===== src/rtl/vga_sync_decoder.sv =====
// VGA receive-side decoder: recovers pixel coordinates, line/frame timing and lock from HSYNC/VSYNC/BLANK/RGB.
// Optional frame CRC-16-CCITT over the pixel MSBs is built when VGA_DECODER_CRC_EN is defined.
`timescale 1ns/1ps

module vga_sync_decoder #(
  parameter int unsigned H_ACTIVE    = 640,
  parameter int unsigned V_ACTIVE    = 480,
  parameter int unsigned LOCK_FRAMES = 2
) (
  input  logic        Clock,
  input  logic        Reset,
  input  logic        iVGA_H_SYNC,
  input  logic        iVGA_V_SYNC,
  input  logic        iVGA_BLANK,
  input  logic [9:0]  iVGA_R,
  input  logic [9:0]  iVGA_G,
  input  logic [9:0]  iVGA_B,
  output logic        oPixel_valid,
  output logic [9:0]  oCoord_X,
  output logic [9:0]  oCoord_Y,
  output logic [9:0]  oRed,
  output logic [9:0]  oGreen,
  output logic [9:0]  oBlue,
  output logic [11:0] oLine_period,
  output logic [10:0] oLines_per_frame,
  output logic        oLocked,
  output logic        oError,
  output logic [15:0] oFrame_crc
);

  typedef enum logic [1:0] {
    SEARCH = 2'd0,
    TRACK  = 2'd1,
    LOCKED = 2'd2
  } state_e;

  localparam logic [11:0] H_MAX  = 12'hFFF;
  localparam logic [10:0] L_MAX  = 11'h7FF;
  localparam logic [9:0]  XY_MAX = 10'h3FF;
  localparam logic [9:0]  X_LAST = 10'(H_ACTIVE - 1);
  localparam logic [9:0]  Y_GOOD = 10'(V_ACTIVE);
  localparam logic [3:0]  LOCK_N = 4'(LOCK_FRAMES);

  // Stage 1: input samples and their previous values for edge detection
  logic       hs_q, vs_q, blank_q;
  logic       hs_prev_q, vs_prev_q, blank_prev_q;
  logic [9:0] r_q, g_q, b_q;

  // Timing trackers
  logic [11:0] h_cnt_q, h_cnt_d;
  logic [10:0] line_cnt_q, line_cnt_d;
  logic [9:0]  x_q, x_d;
  logic [9:0]  y_q, y_d;
  logic        line_seen_q, line_seen_d;
  logic        frame_bad_q, frame_bad_d;
  state_e      state_q, state_d;
  logic [3:0]  good_q, good_d;

  // Stage 2: registered outputs
  logic        valid_q;
  logic [9:0]  red_q, green_q, blue_q;
  logic [11:0] period_q, period_d;
  logic [10:0] lines_q, lines_d;
  logic        locked_q, locked_d;
  logic        error_q, error_d;

  logic        hs_fall, vs_fall, blank_rise, blank_fall;
  logic [11:0] period_meas;
  logic [9:0]  y_inc;
  logic [9:0]  active_lines;
  logic        line_bad, frame_bad_now, frame_good;

  assign hs_fall    = hs_prev_q & ~hs_q;
  assign vs_fall    = vs_prev_q & ~vs_q;
  assign blank_rise = blank_q & ~blank_prev_q;
  assign blank_fall = blank_prev_q & ~blank_q;

  assign period_meas  = (h_cnt_q == H_MAX) ? H_MAX : h_cnt_q + 12'd1;
  assign y_inc        = (y_q == XY_MAX) ? XY_MAX : y_q + 10'd1;
  assign active_lines = blank_fall ? y_inc : y_q;

  // A line is bad on a saturated or changed period, or a wrong active run length.
  assign line_bad = (hs_fall && ((period_meas == H_MAX) ||
                                 (line_seen_q && (period_meas != period_q)))) ||
                    (blank_fall && (x_q != X_LAST));
  assign frame_bad_now = frame_bad_q | line_bad;
  assign frame_good    = ~frame_bad_now && (active_lines == Y_GOOD);

  // NOTE: every signal driven here gets a default first, so no path leaves one unassigned and infers a latch.
  always_comb begin
    h_cnt_d     = (h_cnt_q == H_MAX) ? H_MAX : h_cnt_q + 12'd1;
    period_d    = period_q;
    line_cnt_d  = line_cnt_q;
    lines_d     = lines_q;
    x_d         = x_q;
    y_d         = y_q;
    line_seen_d = line_seen_q;
    frame_bad_d = frame_bad_now;

    if (hs_fall) begin
      h_cnt_d     = 12'd0;
      period_d    = period_meas;
      line_cnt_d  = (line_cnt_q == L_MAX) ? L_MAX : line_cnt_q + 11'd1;
      line_seen_d = 1'b1;
    end

    if (blank_q) begin
      x_d = blank_rise ? 10'd0 : ((x_q == XY_MAX) ? XY_MAX : x_q + 10'd1);
    end

    if (blank_fall) begin
      y_d = y_inc;
    end

    // A coincident HSYNC edge becomes line 1 of the new frame.
    if (vs_fall) begin
      lines_d     = line_cnt_q;
      line_cnt_d  = hs_fall ? 11'd1 : 11'd0;
      y_d         = 10'd0;
      line_seen_d = 1'b0;
      frame_bad_d = 1'b0;
    end
  end

  always_comb begin
    state_d = state_q;
    good_d  = good_q;
    error_d = error_q;

    if (vs_fall) begin
      unique case (state_q)
        SEARCH: begin
          state_d = TRACK;
          good_d  = 4'd0;
        end
        TRACK: begin
          if (frame_good) begin
            good_d = good_q + 4'd1;
            if (good_q + 4'd1 == LOCK_N) begin
              state_d = LOCKED;
            end
          end else begin
            good_d = 4'd0;
          end
        end
        LOCKED: begin
          if (!frame_good) begin
            state_d = SEARCH;
            error_d = 1'b1;
          end
        end
        default: begin
          state_d = SEARCH;
          good_d  = 4'd0;
        end
      endcase
    end

    locked_d = (state_d == LOCKED);
  end

  // NOTE: sequential state uses non-blocking assignments so every register samples pre-edge values.
  always_ff @(posedge Clock) begin
    if (Reset) begin
      hs_q         <= 1'b0;
      vs_q         <= 1'b0;
      blank_q      <= 1'b0;
      hs_prev_q    <= 1'b0;
      vs_prev_q    <= 1'b0;
      blank_prev_q <= 1'b0;
      r_q          <= '0;
      g_q          <= '0;
      b_q          <= '0;
      h_cnt_q      <= '0;
      line_cnt_q   <= '0;
      x_q          <= '0;
      y_q          <= '0;
      line_seen_q  <= 1'b0;
      frame_bad_q  <= 1'b0;
      state_q      <= SEARCH;
      good_q       <= '0;
      valid_q      <= 1'b0;
      red_q        <= '0;
      green_q      <= '0;
      blue_q       <= '0;
      period_q     <= '0;
      lines_q      <= '0;
      locked_q     <= 1'b0;
      error_q      <= 1'b0;
    end else begin
      hs_q         <= iVGA_H_SYNC;
      vs_q         <= iVGA_V_SYNC;
      blank_q      <= iVGA_BLANK;
      hs_prev_q    <= hs_q;
      vs_prev_q    <= vs_q;
      blank_prev_q <= blank_q;
      r_q          <= iVGA_R;
      g_q          <= iVGA_G;
      b_q          <= iVGA_B;
      h_cnt_q      <= h_cnt_d;
      line_cnt_q   <= line_cnt_d;
      x_q          <= x_d;
      y_q          <= y_d;
      line_seen_q  <= line_seen_d;
      frame_bad_q  <= frame_bad_d;
      state_q      <= state_d;
      good_q       <= good_d;
      valid_q      <= blank_q;
      red_q        <= r_q;
      green_q      <= g_q;
      blue_q       <= b_q;
      period_q     <= period_d;
      lines_q      <= lines_d;
      locked_q     <= locked_d;
      error_q      <= error_d;
    end
  end

  assign oPixel_valid     = valid_q;
  assign oCoord_X         = x_q;
  assign oCoord_Y         = y_q;
  assign oRed             = red_q;
  assign oGreen           = green_q;
  assign oBlue            = blue_q;
  assign oLine_period     = period_q;
  assign oLines_per_frame = lines_q;
  assign oLocked          = locked_q;
  assign oError           = error_q;

`ifdef VGA_DECODER_CRC_EN
  // CRC-16-CCITT, six bits per valid pixel, MSB first.
  function automatic logic [15:0] crc6_step(input logic [15:0] crc_in, input logic [5:0] bits);
    logic [15:0] c;
    c = crc_in;
    for (int i = 5; i >= 0; i--) begin
      if (c[15] ^ bits[i]) c = {c[14:0], 1'b0} ^ 16'h1021;
      else                 c = {c[14:0], 1'b0};
    end
    return c;
  endfunction

  logic [15:0] crc_acc_q, crc_acc_d, crc_base;
  logic [15:0] crc_q, crc_d;

  always_comb begin
    crc_base  = vs_fall ? 16'hFFFF : crc_acc_q;
    crc_acc_d = blank_q ? crc6_step(crc_base, {r_q[9:8], g_q[9:8], b_q[9:8]}) : crc_base;
    crc_d     = vs_fall ? crc_acc_q : crc_q;
  end

  always_ff @(posedge Clock) begin
    if (Reset) begin
      crc_acc_q <= 16'hFFFF;
      crc_q     <= '0;
    end else begin
      crc_acc_q <= crc_acc_d;
      crc_q     <= crc_d;
    end
  end

  assign oFrame_crc = crc_q;
`else
  assign oFrame_crc = '0;
`endif

endmodule


===== config.mk =====
export PLATFORM = asap7
export DESIGN_NAME = vga_sync_decoder
export DESIGN_NICKNAME = d
export VERILOG_FILES = /design/src/rtl/vga_sync_decoder.sv
export SDC_FILE = /design/constraint.sdc
export NUM_CORES = 1
export LEC_CHECK = 0
export ABC_AREA = 0
export BUFFER_PORTS_ARGS = -buffer_cell BUFx2_ASAP7_75t_R
export CORE_MARGIN = 1
export CORE_UTILIZATION = 30
export CORNER = BC
export CTS_CLUSTER_DIAMETER = 5
export DETAILED_ROUTE_END_ITERATION = 12
export SYNTH_ARGS = -nofsm -noshare
export SYNTH_HDL_FRONTEND = slang
export SYNTH_SLANG_ARGS = --single-unit

===== constraint.sdc =====
# times in ps, capacitances in fF
create_clock -name Clock -period 420 [get_ports Clock]
set_input_delay 21 -clock Clock [delete_from_list [all_inputs] [get_ports Clock]]
set_output_delay 21 -clock Clock [all_outputs]
set_load 0.5 [all_outputs]

# After elaboration in Yosys (flattened, before gate mapping)
# Index checks and enable logic that the tools add are counted.
[totals] register_bits=142 input_bits=35 out_inout_bits=92 word_cells=81
[op_classes] addsub=5 n_eq_ne=12 n_mux=16 n_bitwise=12 reduce_logical=12
[op_table] cell="two-way mux 10 bit" n=4
[op_table] cell="two-way mux 11 bit" n=3
[op_table] cell="== test 12 bit, second input constant" n=2
[op_table] cell="adder 10 x 1 -> 10 bit, second input constant" n=2
[op_table] cell="== test 10 bit, second input constant" n=2
[op_table] cell="adder 12 x 1 -> 12 bit, second input constant" n=1
[op_table] cell="two-way mux 12 bit" n=1
[op_table] cell="!= test 12 bit" n=1
[op_table] cell="adder 11 x 1 -> 11 bit, second input constant" n=1
[op_table] cell="== test 11 bit, second input constant" n=1
[op_table] cell="== test 10 x 9 -> 1 bit, second input constant" n=1
[op_table] cell="!= test 10 bit, second input constant" n=1
[op_table] cell="two-way mux 2 bit" n=4
[op_table] cell="case mux 4 bit (2 select lines)" n=1
[op_table] cell="inverter 1 bit" n=7
[op_table] cell="case mux 2 bit (3 select lines)" n=1
[op_table] cell="adder 4 x 1 -> 4 bit, second input constant" n=1
[op_table] cell="bitwise AND 1 bit" n=4
[op_table] cell="== test 2 bit, second input constant" n=2
[op_table] cell="== test 4 x 2 -> 1 bit, second input constant" n=1
[op_table] cell="logical AND 1 bit" n=4
[op_table] cell="two-way mux 4 bit" n=1
[op_table] cell="OR reduction 2 bit" n=2
[op_table] cell="AND reduction 3 bit" n=1
[op_table] cell="other kinds (7)" n=8

# Longest topological paths before layout
# Gate-level depths: netlist (run 1).
[logic_depth] word_depth=14 ltp_mapped=11 ltp_nobuf=9

# Worst setup path after synthesis (run 1)
# Ideal clock, no wire load.
[synth_path] path_kind="flip-flop to flip-flop" startpoint="reg h_cnt_q[6]" endpoint="reg locked_q (netlist: oLocked)" setup_time_ps=15.1 arrival_time_ps=297.7 t_required_ps=404.9 path_slack_ps=107.2 path_stages_with_launch=11 path_buffers=1 synth_period_minus_slack_ps=312.8 path_cell_list="DFFHQNx1 -> OR5x2 -> OR3x1 -> BUFx6f -> OA21x2 -> XNOR2x2 -> AND5x2 -> AND5x2 -> OA21x2 -> AND4x1 -> OA21x2"
[synth_via] elab_chain_len=14 word_cells_on_any_way=17 classes_between="add/sub: 1; eq/ne: 4; mux: 5; bitwise: 2; reduce/logical: 5"
[synth_rtl] element="from (decl)" line_no="50" rtl="logic [11:0] h_cnt_q, h_cnt_d;"
[synth_rtl] element="from (signal assigned)" line_no="200" rtl="h_cnt_q <= h_cnt_d;"
[synth_rtl] element="adder 12 x 1 -> 12 bit or == test 12 bit (tied branches)" line_no="78" rtl="assign period_meas = (h_cnt_q == H_MAX) ? H_MAX : h_cnt_q + 12'd1;"
[synth_rtl] element="two-way mux 12 bit (*)" line_no="78"
[synth_rtl] element="!= test 12 bit" line_no="84" rtl="(line_seen_q && (period_meas != period_q)))) ||"
[synth_rtl] element="logical AND 1 bit" line_no="84"
[synth_rtl] element="logical OR 1 bit (*)" line_no="83" rtl="assign line_bad = (hs_fall && ((period_meas == H_MAX) ||"
[synth_rtl] element="logical AND 1 bit (*)" line_no="83"
[synth_rtl] element="logical OR 1 bit (*)" line_no="84"
[synth_rtl] element="bitwise OR 1 bit (*)" line_no="86" rtl="assign frame_bad_now = frame_bad_q | line_bad;"
[synth_rtl] element="inverter 1 bit (*)" line_no="87" rtl="assign frame_good = ~frame_bad_now && (active_lines == Y_GOOD);"
[synth_rtl] element="logical AND 1 bit (*)" line_no="87"
[synth_rtl] element="two-way mux 2 bit, on equally long branches" line_no="147, 137"
[synth_rtl] element="case mux 2 bit (3 select lines) (*)" line_no="131" rtl="unique case (state_q)"
[synth_rtl] element="two-way mux 2 bit (*)" line_no="130" rtl="if (vs_fall) begin"
[synth_rtl] element="== test 2 bit (*)" line_no="159" rtl="locked_d = (state_d == LOCKED);"
[synth_rtl] element="to (signal assigned)" line_no="214" rtl="locked_q <= locked_d;"
[synth_rtl] element="to (decl)" line_no="64" rtl="logic locked_q, locked_d;"
# Every way passes the cells marked *; elsewhere a longest branch is shown, timed or not.
# A chain may end at the register's enable or synchronous reset.

# Worst setup path in the final report (run 1)
[layout_path] startpoint="reg h_cnt_q[6]" endpoint="reg error_q (netlist: oError)"
[layout_via] elab_chain_len=12 word_cells_on_any_way=14 classes_between="add/sub: 1; eq/ne: 3; mux: 1; bitwise: 3; reduce/logical: 6"
[layout_rtl] element="adder 12 x 1 -> 12 bit or == test 12 bit (tied branches)" line_no="78"
[layout_rtl] element="two-way mux 12 bit (*)" line_no="78"
[layout_rtl] element="!= test 12 bit" line_no="84"
[layout_rtl] element="logical AND 1 bit" line_no="84"
[layout_rtl] element="logical OR 1 bit (*)" line_no="83"
[layout_rtl] element="logical AND 1 bit (*)" line_no="83"
[layout_rtl] element="logical OR 1 bit (*)" line_no="84"
[layout_rtl] element="bitwise OR 1 bit (*)" line_no="86"
[layout_rtl] element="inverter 1 bit (*)" line_no="87"
[layout_rtl] element="logical AND 1 bit (*)" line_no="87"
[layout_rtl] element="inverter 1 bit (no line) (*)"
[layout_rtl] element="AND reduction 3 bit (no line) (*)"
[layout_rtl] element="to (signal assigned)" line_no="215" rtl="error_q <= error_d;"
[layout_rtl] element="to (decl)" line_no="65" rtl="logic error_q, error_d;"
# Marks and branches as above.

==> summary.md, run 1 <==
| Metric | Value |
|---|---|
| Outcome | complete, no violations |
| Reg2reg start | h_cnt_q[6]$_SDFF_PP0_ |
| GRT M2 Usage | 13.1% |
| Final Hold Slack | 4.24 ps |
| P&R area growth vs syn | 26.0% |
| M4 WL | 109 um |
| Most frequent cell after synthesis | DFFHQNx1 |
| CP Buf/Inv Count | 0 |
| Clock slew at reported path FFs | 14 ps |
| Register area | 41.4 sq um |
| Worst endpoint data arrival time | 385 ps |
| Unrepaired setup endpoints after global routing | false |
| Least-Margin Pin Slew | 141 ps |
| Mean Syn Cell Area | 0.133 sq um |
| CTS sink count | 142 |
| Crit path capture type | flip-flop |
| CTS tree | built |
| Worst IR drop on VDD | 2750 uV |
| RePlAce Congestion | 0.533 |
| Worst path slowest cell | DFFHQNx1 |
| Hold Path Sink | blank_q$_SDFF_PP0_ |
| Asr flop ratio synth | 0% |
| Hold Crit Class | primary input to flip-flop |
| Final period util | 80.3% |
| Yosys warns | 1 |
| Starting DRT DRC Count | 146 |
| Reg-to-reg endpoint | oError$_SDFFE_PP0P_ |
| Area leader, netlist | DFFHQNx1 |
| #FFs+latches synth | 142 |
| Minimum clock period | 337 ps |
| Synth Flop Type | DFFHQNx1 |
| Worst-Skew Late Latency | 63 ps |
| Crit path launch type | flip-flop |
| Most used cell, CP | OR3x1 |
| Setup TNS | 0 ps |
| Crit Path Class | flip-flop to flip-flop |
| Die area | 363 sq um |
| Number of global-route vias before repair | 5760 |
| Max Clock Skew | 4.01 ps |
| Fmax | 2960 MHz |
| DP HPWL | 1.17 mm |
| Routed wire length | 1.70 mm |
| Power per cell area | 10400 mW/mm^2 |
| First-pass DRT Iterations | 4 |
| Final setup viols | 0 |
| DR WL M3 | 807 um |
| Adder-Cell Fraction of Synth Area | 0% |
| Die W | 19.0 um |
| Chip Height | 19.0 um |
| Area contributors post-synth | DFFHQNx1 47%, NOR2x1 5.8%, INVx1 5.1% |
| Cell Chain, Critical Path | OR5x2 > OR3x1 > AND2x2 > OR5x1 > OR4x1 > AO21x2 > OA21x2 > OR3x1 > AOI21x1 |
| Slew Viols, Final | 0 |
| GR peak layer | M2 |
| Register area share after synthesis | 47.5% |
| Largest family of logic cells by synthesized area | simple AND/OR/NAND/NOR gates |
| Via-per-instance ratio | 6.06 |
| Worst EP required | 468 ps |
| GR Util M3 | 11.3% |
| Final-report hold violation count | 0 |
| M2 Wirelength | 719 um |
| Boundary Pins | 127 |
| Largest net degree at the start of global routing | 53 |
| CTS Buf Count | 17 |
| Multi-input logic area | 37.9 sq um |
| DRC | 0 |
| Placement Rows | 62 |
| Commonest cells in the netlist | 142 x DFFHQNx1, 101 x INVx1, 58 x NOR2x1 |
| Min-delay src | iVGA_BLANK |
| CORE AREA | 285 sq um |
| Gr ovfl total | 0 |
| ANT nets after route | 0 |
| Max-Slew Margin vs Limit | 56.0% |
| Port bufs | 110 |
| Vias | 6047 |
| Compound-gate portion of the synthesized area | 14.5% |
| Worst Hold Depth | 5 |
| Mapped cell area | 87.2 sq um |
| Synth Instances | 658 |
| Top cell type's share of synthesized area | 47.5% |
| Maxcap violations | 0 |
| ANT cells | 0 |
| M4 Track Usage GR | 2.01% |
| H-tree depth | 4 |
| GRT Util Overall | 5.80% |
| Starting Density | 30.6% |
| Share of post-route cells with drive strength above 1 | 43.7% |
| Crit path largest cell delay | 53 ps |
| Global-route wire length before repair | 2.74 mm |
| Worst-case reg-to-reg path depth | 9 |
| CP max FO | 11 |
| Nets | 896 |
| CTS resizes | 0 |
| Count of cell types in the netlist | 38 |
| Top cell family by delay on the critical path | simple AND/OR/NAND/NOR gates |
| Drt wl/cell | 1.70 um |
| Setup crit start | h_cnt_q[6]$_SDFF_PP0_ |
| Post-synthesis xor/xnor area fraction | 3.31% |
| Pleak | 68.3 nW |
| R2r setup slk | 83 ps |
| Max clock buf depth | 2 |
| CTS Root Cell | BUFx4 |
| Fraction of the mapped netlist area in simple logic gates | 25.6% |
| Filler cell count | 1361 |
final cells by class:
type | count | share of cell area (%)
clock inverter | 15 | 2.57
timing repair buffer | 214 | 14.2
inverter | 101 | 4.02
tap | 124 | 3.29
sequential | 142 | 37.7
tie | 16 | 0.637
multi-input combinational | 369 | 34.5
clock buffer | 17 | 3.07
cells in the final DEF, fill, tap and decap left out, types with 4 or more instances in the layout:
master	count
AND3x1	16
OR3x1	40
OA21x2	28
DFFHQNx1	142
AOI21x1	4
OR5x1	8
OAI22x1	5
AND2x2	48
XNOR2x2	18
AO21x1	22
OAI21x1	12
NAND2x1	39
NOR2x1	58
OR4x1	12
INVx1	101
BUFx10	16
BUFx2	211
AOI211x1	4
OA211x2	27
TIELOx1	16
what timing repair did:
item                                   CTS  global route
setup buffers                            0             0
hold buffers                            99             2
endpoints found under the hold margin   33             2
logic make-up after synthesis:
family	count (synthesis)
AOI/OAI and AO/OA	111
buffers and inverters	146
other	1
xor gates and xnor gates	18
and+or+nand+nor	240
DFF	142
stage by stage:
step	cells	setup slack (ps)	utilization, %	total power [mW]	cell area [sq um]
2_1_floorplan	673	107	-	0.610	87.9
6_report	998	82.6	38.6	1.15	110
4_1_cts	996	84.7	38.5	1.16	110
5_1_grt	998	76.3	38.6	1.18	110
3_5_place_dp	865	85.9	33.8	0.626	96.3
3_3_place_gp	865	86.0	33.8	0.626	96.3
worst reg2reg max path, delay by kind of cell, from the launching register on:
| family | cells | stage delay [ps] |
|---|---|---|
| AND/OR/NAND/NOR | 6 | 214 |
| AO/OA/AOI/OAI | 3 | 55 |
| flip-flops | 1 | 53 |
state kept, by name, indices dropped and copies added, names as in the netlist, 2 cells and up:
signal,count
h_cnt_q,12
oLine_period,12
line_cnt_q,11
oLines_per_frame,11
b_q,10
g_q,10
oBlue,10
oCoord_X,10
oCoord_Y,10
oGreen,10
oRed,10
r_q,10
good_q,4
state_q,2
worst max-delay path by stage:
stage | to | slack, ps | cells after the start
after floorplan | oLocked$_SDFF_PP0_ | 107 | 10
after global placement | oLocked$_SDFF_PP0_ | 86 | 9
after detailed placement | oLocked$_SDFF_PP0_ | 86 | 9
after CTS | oError$_SDFFE_PP0P_ | 85 | 9
after global routing | oError$_SDFFE_PP0P_ | 76 | 9
final | oError$_SDFFE_PP0P_ | 83 | 9
metal layers:
metal  vias up  share of wire (%)
M2        3165                 42
M7           -                  0
M6           0                  0
M5           0                3.8
M1        2525                  -
M4          93                6.4
M3         264                 47
report_power, final:
group          switching (mW)  internal (mW)  leakage (nW)
Combinational          0.0422         0.0542          40.5
Sequential            0.00894          0.525          23.1
Clock                   0.258          0.258          4.69
Total                   0.309          0.837          68.3
Power figures use the tool's default switching activity.
==> inputs of run 2 (changes only) <==
--- a/config.mk
+++ b/config.mk
@@ -5,7 +5,7 @@
 export SDC_FILE = /design/constraint.sdc
 export NUM_CORES = 1
 export LEC_CHECK = 0
-export ABC_AREA = 0
+export ABC_AREA = 1
 export BUFFER_PORTS_ARGS = -buffer_cell BUFx2_ASAP7_75t_R
 export CORE_MARGIN = 1
 export CORE_UTILIZATION = 30
==> constraint.sdc (replaced) <==
# times in ps, capacitances in fF
create_clock -name Clock -period 345 [get_ports Clock]
set_input_delay 17.25 -clock Clock [delete_from_list [all_inputs] [get_ports Clock]]
set_output_delay 17.25 -clock Clock [all_outputs]
set_load 0.5 [all_outputs]
==> summary.md, run 2 <==
| Metric | Value |
|---|---|
| Vias | 6331 (was 6047) |
| Mapped cell area | 92.5 sq um (was 87.2 sq um) |
| Asr flop ratio synth | 0% (unchanged) |
| Minimum clock period | 317 ps (was 337 ps) |
| CTS Root Cell | BUFx4 (unchanged) |
| Drt wl/cell | 1.60 um (was 1.70 um) |
| Reg-to-reg endpoint | state_q[0]$_SDFF_PP0_ (was oError$_SDFFE_PP0P_) |
| Reg2reg start | h_cnt_q[4]$_SDFF_PP0_ (was h_cnt_q[6]$_SDFF_PP0_) |
| Post-CTS Setup Repair Bufs | 0 (unchanged) |
| Slew Viols, Final | 0 (unchanged) |
| Final Instance Area | 119 sq um (was 110 sq um) |
| Synth Instances | 727 (was 658) |
| Share of post-route cells with drive strength above 1 | 44.6% (was 43.7%) |
| Multi-input logic area | 42.7 sq um (was 37.9 sq um) |
| Port bufs | 110 (unchanged) |
| Max Clock Skew | 5.25 ps (was 4.01 ps) |
| Worst path slowest cell | DFFHQNx1 (unchanged) |
| #FFs+latches synth | 142 (unchanged) |
| Final period util | 91.9% (was 80.3%) |
| Gr ovfl total | 0 (unchanged) |
| Fmax | 3160 MHz (was 2960 MHz) |
| H-tree depth | 4 (unchanged) |
| Placement Rows | 64 (was 62) |
| Boundary Pins | 127 (unchanged) |
| Crit path largest cell delay | 50 ps (was 53 ps) |
| Crit path capture type | flip-flop (unchanged) |
| First-pass DRT Iterations | 2 (was 4) |
| Area leader, netlist | DFFHQNx1 (unchanged) |
| CTS Buf Count | 17 (unchanged) |
| DRC | 0 (unchanged) |
| Clock slew at reported path FFs | 14 ps (about the same) |
| Max clock buf depth | 2 (unchanged) |
| Hold Crit Class | primary input to flip-flop (unchanged) |
| ANT nets after route | 0 (unchanged) |
| Starting DRT DRC Count | 112 (was 146) |
| ANT cells | 0 (unchanged) |
| Commonest cells in the netlist | 142 x DFFHQNx1, 128 x INVx1, 89 x NOR2x1 (was 142 x DFFHQNx1, 101 x INVx1, 58 x NOR2x1) |
| Most common cell after layout, fill and taps aside | BUFx2 (unchanged) |
| Cell Chain, Critical Path | NOR2x1 > NAND2x2 > NOR2x2 > NAND2x2 > OAI21x1 > NOR2x1 > NOR2x1 > NAND2x1 > NOR2x1 > AOI21x1 > OAI21x1 > NAND3x1 > OAI21x1 > AOI21x1 (was OR5x2 > OR3x1 > AND2x2 > OR5x1 > OR4x1 > AO21x2 > OA21x2 > OR3x1 > AOI21x1) |
| Pwr Total | 1.58 mW (was 1.15 mW) |
| DP HPWL | 1.27 mm (was 1.17 mm) |
| Most used cell, CP | NOR2x1 (was OR3x1) |
| Worst EP required | 392 ps (was 468 ps) |
| Unrepaired setup endpoints after global routing | false (unchanged) |
| R2r setup slk | 28 ps (was 83 ps) |
| Worst endpoint data arrival time | 364 ps (was 385 ps) |
| Worst IR drop on VDD | 4330 uV (was 2750 uV) |
| Register area | 41.4 sq um (unchanged) |
| CTS tree | built (unchanged) |
| Outcome | complete, no violations (unchanged) |
| Final-report hold violation count | 0 (unchanged) |
| Crit Path Class | flip-flop to flip-flop (unchanged) |
| Filler cell count | 1411 (was 1361) |
| Top cell type's share of synthesized area | 44.8% (was 47.5%) |
| Crit path capture | state_q[0]$_SDFF_PP0_ (was oError$_SDFFE_PP0P_) |
| Global-route wire length before repair | 2.86 mm (was 2.74 mm) |
| CTS sink count | 142 (unchanged) |
| # hold bufs at CTS | 133 (was 99) |
| Register area share after synthesis | 44.8% (was 47.5%) |
| Pleak | 76.9 nW (was 68.3 nW) |
| Max-Slew Margin vs Limit | 66.0% (was 56.0%) |
| Worst-Skew Late Latency | 64 ps (was 63 ps) |
| Final setup viols | 0 (unchanged) |
| Area after DPL | 103 sq um (was 96.3 sq um) |
| Die W | 19.6 um (was 19.0 um) |
| Starting Density | 30.6% (about the same) |
| Worst-case reg-to-reg path depth | 14 (was 9) |
| Largest net degree at the start of global routing | 58 (was 53) |
| Number of global-route vias before repair | 6212 (was 5760) |
| Area contributors post-synth | DFFHQNx1 45%, NOR2x1 8.4%, AND2x2 8.3% (was DFFHQNx1 47%, NOR2x1 5.8%, INVx1 5.1%) |
| Chip Height | 19.6 um (was 19.0 um) |
| Synth Flop Type | DFFHQNx1 (unchanged) |
| Die area | 383 sq um (was 363 sq um) |
| Most frequent cell after synthesis | DFFHQNx1 (unchanged) |
| Setup crit start | h_cnt_q[4]$_SDFF_PP0_ (was h_cnt_q[6]$_SDFF_PP0_) |
| CTS resizes | 0 (unchanged) |
| Least-Margin Pin Slew | 109 ps (was 141 ps) |
| GRT Util Overall | 5.87% (was 5.80%) |
| Mean Syn Cell Area | 0.127 sq um (was 0.133 sq um) |
| RePlAce Congestion | 0.534 (was 0.533) |
| Routed wire length | 1.78 mm (was 1.70 mm) |
| Via-per-instance ratio | 5.68 (was 6.06) |
| Crit path launch type | flip-flop (unchanged) |
| Nets | 1009 (was 896) |
| P&R area growth vs syn | 29.1% (was 26.0%) |
| Setup TNS | 0 ps (unchanged) |
| CORE AREA | 302 sq um (was 285 sq um) |
| Yosys warns | 1 (unchanged) |
| Most frequent cells in the layout | 244 x BUFx2, 142 x DFFHQNx1, 128 x INVx1, 89 x NOR2x1, 88 x AND2x2 (was 211 x BUFx2, 142 x DFFHQNx1, 101 x INVx1, 58 x NOR2x1, 48 x AND2x2) |
| CP max FO | 12 (was 11) |
| Final Hold Slack | 2.87 ps (was 4.24 ps) |
| Power per cell area | 13200 mW/mm^2 (was 10400 mW/mm^2) |
| Layout Utilization | 39.5% (was 38.6%) |
| Count of cell types in the netlist | 28 (was 38) |
| Maxcap violations | 0 (unchanged) |
## run 2: changes by cell type after synthesis, sizes merged, moves of 23 or more
cell / previous run / this run
NOR2: 59 / 94
INV: 101 / 129
OA211: 27 / 2
OR3: 41 / 0
AOI21: 4 / 29
AND2: 48 / 88
XOR2: 0 / 23
## run 2: cell families (layout without fill, tap and decap cells)
| group | after synthesis | count (layout) | share of synthesized area, % |
|---|---|---|---|
| simple gates | 268 | 268 | 27.2 |
| buf+inv | 163 | 408 | 9.00 |
| flops | 142 | 142 | 44.8 |
| compound gates | 129 | 129 | 14.9 |
| xor+xnor | 24 | 24 | 4.16 |
| other cells | 1 | 16 | 0.0473 |
## run 2: cell type report
cell class | count | area share (%)
clock buffer | 26 | 5.31
inverter | 129 | 4.74
timing repair buffer | 247 | 15.2
clock inverter | 6 | 0.598
tie | 16 | 0.586
tap | 128 | 3.13
multi-input combinational | 421 | 35.8
sequential | 142 | 34.7
## run 2: worst max-delay path: cells and delay by family (launching register included)
family | cells | cell delay, ps
AND/OR/NAND/NOR | 9 | 171
AO/OA/AOI/OAI | 5 | 75
flip-flops | 1 | 50
## run 2: worst min path at each step
stage,from,to,cells after the start
after floorplan,iVGA_B[0],b_q[0]$_SDFF_PP0_,1
after CTS,iVGA_V_SYNC,vs_q$_SDFF_PP0_,5
after global routing,iVGA_H_SYNC,hs_q$_SDFF_PP0_,5
after detailed placement,iVGA_R[1],r_q[1]$_SDFF_PP0_,2
after global placement,iVGA_R[9],r_q[9]$_SDFF_PP0_,2
final,iVGA_H_SYNC,hs_q$_SDFF_PP0_,5
## run 2: through the flow
stage	setup slack, ps	std cells
floorplan	56.1	742
global placement	31.5	949
detailed placement	30.7	949
CTS	31.5	1114
global route	15.4	1115
finish	28.1	1115
## run 2: report_power, final
part,total [mW],internal (mW),switching (mW)
Clock,0.807,0.536,0.272
Combinational,0.121,0.0671,0.0534
Sequential,0.647,0.638,0.00914
## run 2: per-layer routing
| layer | global-route usage, % | wire length, um |
|---|---|---|
| M4 | 2.40 | 109 |
| M7 | 0 | 0 |
| M2 | 12.4 | 736 |
| M6 | 0 | 0 |
| M3 | 11.8 | 854 |
| M5 | 2.05 | 79 |
==> inputs of run 3 (changes only) <==
--- a/config.mk
+++ b/config.mk
@@ -12,6 +12,7 @@
 export CORNER = BC
 export CTS_CLUSTER_DIAMETER = 5
 export DETAILED_ROUTE_END_ITERATION = 12
+export REMOVE_ABC_BUFFERS = 1
 export SYNTH_ARGS = -nofsm -noshare
 export SYNTH_HDL_FRONTEND = slang
 export SYNTH_SLANG_ARGS = --single-unit
==> summary.md, run 3 (synthesis gave the netlist of run 2 again) <==
| Metric | Value |
|---|---|
| Outcome | complete, no violations (unchanged) |
| CTS resizes | 0 (unchanged) |
| Cell Chain, Critical Path | NOR2x2 > NAND2x2 > NOR2x2 > NAND2x2 > OAI21x1 > NOR2x1 > NOR2x1 > NAND2x1 > NOR2x1 > AOI21x1 > OAI21x1 > NAND3x1 > OAI21x1 > AOI21x1 (was NOR2x1 > NAND2x2 > NOR2x2 > NAND2x2 > OAI21x1 > NOR2x1 > NOR2x1 > NAND2x1 > NOR2x1 > AOI21x1 > OAI21x1 > NAND3x1 > OAI21x1 > AOI21x1) |
| Sequential Power Share | 46.5% (was 41.1%) |
| Boundary Pins | 127 (unchanged) |
| Least-Margin Pin Slew | 152 ps (was 109 ps) |
| Starting DRT DRC Count | 112 (unchanged) |
| Worst IR drop on VDD | 3890 uV (was 4330 uV) |
| Crit path capture type | flip-flop (unchanged) |
| Setup TNS | 0 ps (unchanged) |
| Pleak | 74.4 nW (was 76.9 nW) |
| Area after DPL | 103 sq um (about the same) |
| Slew Viols, Final | 0 (unchanged) |
| Final Instance Area | 118 sq um (was 119 sq um) |
| Via-per-instance ratio | 5.70 (was 5.68) |
| ANT nets after route | 0 (unchanged) |
| Die area | 383 sq um (unchanged) |
| Max Clock Skew | 7.09 ps (was 5.25 ps) |
| Chip Height | 19.6 um (unchanged) |
| RePlAce Congestion | 0.530 (was 0.534) |
| Sw Share | 26.3% (was 21.2%) |
| Crit Path Class | flip-flop to flip-flop (unchanged) |
| Most common cell after layout, fill and taps aside | BUFx2 (unchanged) |
| First-pass DRT Iterations | 3 (was 2) |
| Gr ovfl total | 0 (unchanged) |
| Global-route wire length before repair | 2.87 mm (was 2.86 mm) |
| Maxcap violations | 0 (unchanged) |
| Largest net degree at the start of global routing | 64 (was 58) |
| Worst EP required | 391 ps (was 392 ps) |
| Share of post-route cells with drive strength above 1 | 44.0% (was 44.6%) |
| CORE AREA | 302 sq um (unchanged) |
| Final period util | 91.7% (was 91.9%) |
| Routed wire length | 1.79 mm (was 1.78 mm) |
| Final setup viols | 0 (unchanged) |
| CTS Root Cell | BUFx4 (unchanged) |
| Clock slew at reported path FFs | 14 ps (about the same) |
| Min-delay src | iVGA_BLANK (was iVGA_H_SYNC) |
| Net Switching | 0.365 mW (was 0.334 mW) |
| GR Util M3 | 11.0% (was 11.8%) |
| DP HPWL | 1.24 mm (was 1.27 mm) |
| Pre-CTS WS | 29.3 ps (was 30.7 ps) |
| GRT M2 Usage | 14.0% (was 12.4%) |
| # hold bufs at CTS | 122 (was 133) |
| Crit path largest cell delay | 49 ps (was 50 ps) |
| Nets | 999 (was 1009) |
| Post-CTS Setup Repair Bufs | 0 (unchanged) |
| P&R area growth vs syn | 27.0% (was 29.1%) |
| Final Hold Slack | 2.73 ps (was 2.87 ps) |
| Drt wl/cell | 1.62 um (was 1.60 um) |
| Minimum clock period | 316 ps (was 317 ps) |
| CTS Buf Count | 17 (unchanged) |
| CTS tree | built (unchanged) |
| Unrepaired setup endpoints after global routing | false (unchanged) |
| Final-report hold violation count | 0 (unchanged) |
| Most frequent cells in the layout | 234 x BUFx2, 142 x DFFHQNx1, 128 x INVx1, 89 x NOR2x1, 88 x AND2x2 (was 244 x BUFx2, 142 x DFFHQNx1, 128 x INVx1, 89 x NOR2x1, 88 x AND2x2) |
| Reg2reg start | h_cnt_q[0]$_SDFF_PP0_ (was h_cnt_q[4]$_SDFF_PP0_) |
| Max-Slew Margin vs Limit | 52.5% (was 66.0%) |
| Hold Crit Class | primary input to flip-flop (unchanged) |
| Vias | 6297 (was 6331) |
| Worst endpoint data arrival time | 363 ps (was 364 ps) |
| Crit path launch type | flip-flop (unchanged) |
| Max clock buf depth | 2 (unchanged) |
| Starting Density | 30.6% (unchanged) |
| Gate power share | 8.5% (was 7.7%) |
| M4 Track Usage GR | 1.80% (was 2.40%) |
| Power per cell area | 11800 mW/mm^2 (was 13200 mW/mm^2) |
| DRC | 0 (unchanged) |
| Pint | 1.02 mW (was 1.24 mW) |
| Fmax | 3160 MHz (about the same) |
| ANT cells | 0 (unchanged) |
| Port bufs | 110 (unchanged) |
| Final worst setup slack | 28.5 ps (was 28.1 ps) |
| H-tree depth | 4 (unchanged) |
| Worst path slowest cell | DFFHQNx1 (unchanged) |
| Worst-Skew Late Latency | 66 ps (was 64 ps) |
| Placement Rows | 64 (unchanged) |
| Clk pwr share | 45.0% (was 51.2%) |
| CP max FO | 12 (unchanged) |
| Setup crit start | h_cnt_q[0]$_SDFF_PP0_ (was h_cnt_q[4]$_SDFF_PP0_) |
| Die W | 19.6 um (unchanged) |
| Number of global-route vias before repair | 5996 (was 6212) |
| GR peak layer | M2 (unchanged) |
| CTS sink count | 142 (unchanged) |
| GRT Util Overall | 5.78% (was 5.87%) |
-- run 3: changes by cell type in the layout (fill, tap and decap cells not counted) --
cell          previous run  this run
BUFx2                  244       234
BUFx24                   6         0
BUFx3                    2         3
BUFx4f                   3         2
BUFx6f                   1         0
CKINVDCx5p33             1         2
CKINVDCx6p67             0         2
INVx3                    4         1
INVx5                    1         3
INVx6                    0         4
INVx8                    0         1
-- run 3: cell type report --
| type | count | area, sq um |
|---|---|---|
| sequential | 142 | 41.4 |
| multi-input combinational | 421 | 42.7 |
| clock inverter | 13 | 2.33 |
| fill | 1469 | 185 |
| tie | 16 | 0.700 |
| clock buffer | 19 | 3.60 |
| timing repair buffer | 237 | 17.3 |
| inverter | 129 | 5.66 |
| tap | 128 | 3.73 |
-- run 3: critical path: cells and delay by family (launching register included) --
family,cells,cell delay (ps)
compound gates,5,74
simple gates,9,169
flops,1,49
-- run 3: through the flow --
step           total power, mW  util (%)  cells
6_report                  1.39      38.9   1105
5_1_grt                   1.43      38.9   1105
3_5_place_dp             0.753      33.9    949
2_1_floorplan            0.723         -    708
3_3_place_gp             0.753      33.9    949
4_1_cts                   1.40      38.8   1103
-- run 3: power by group through the flow --
stage	combinational, mW	clock, mW	sequential, mW
4_1_cts	0.118	0.637	0.647
2_1_floorplan	0.0564	0	0.666
6_report	0.118	0.626	0.647
3_5_place_dp	0.0872	0	0.666
3_3_place_gp	0.0873	0	0.666
5_1_grt	0.124	0.658	0.647
-- run 3: routing by layer --
metal	vias to the layer above	wire length [um]	part of all wire, %
M4	71	127	7.1
M7	-	0	0
M5	0	50	2.8
M1	2676	-	-
M6	0	0	0
M3	242	812	45
M2	3308	798	45
-- run 3: worst paths after layout --
path / to / depth (start not counted) / slack [ps]
max: state_q[0]$_SDFF_PP0_ / 14 / 29
max reg2reg: state_q[0]$_SDFF_PP0_ / 14 / 29
min: blank_q$_SDFF_PP0_ / 5 / 3
min reg2reg: oGreen[9]$_SDFF_PP0_ / 1 / 29
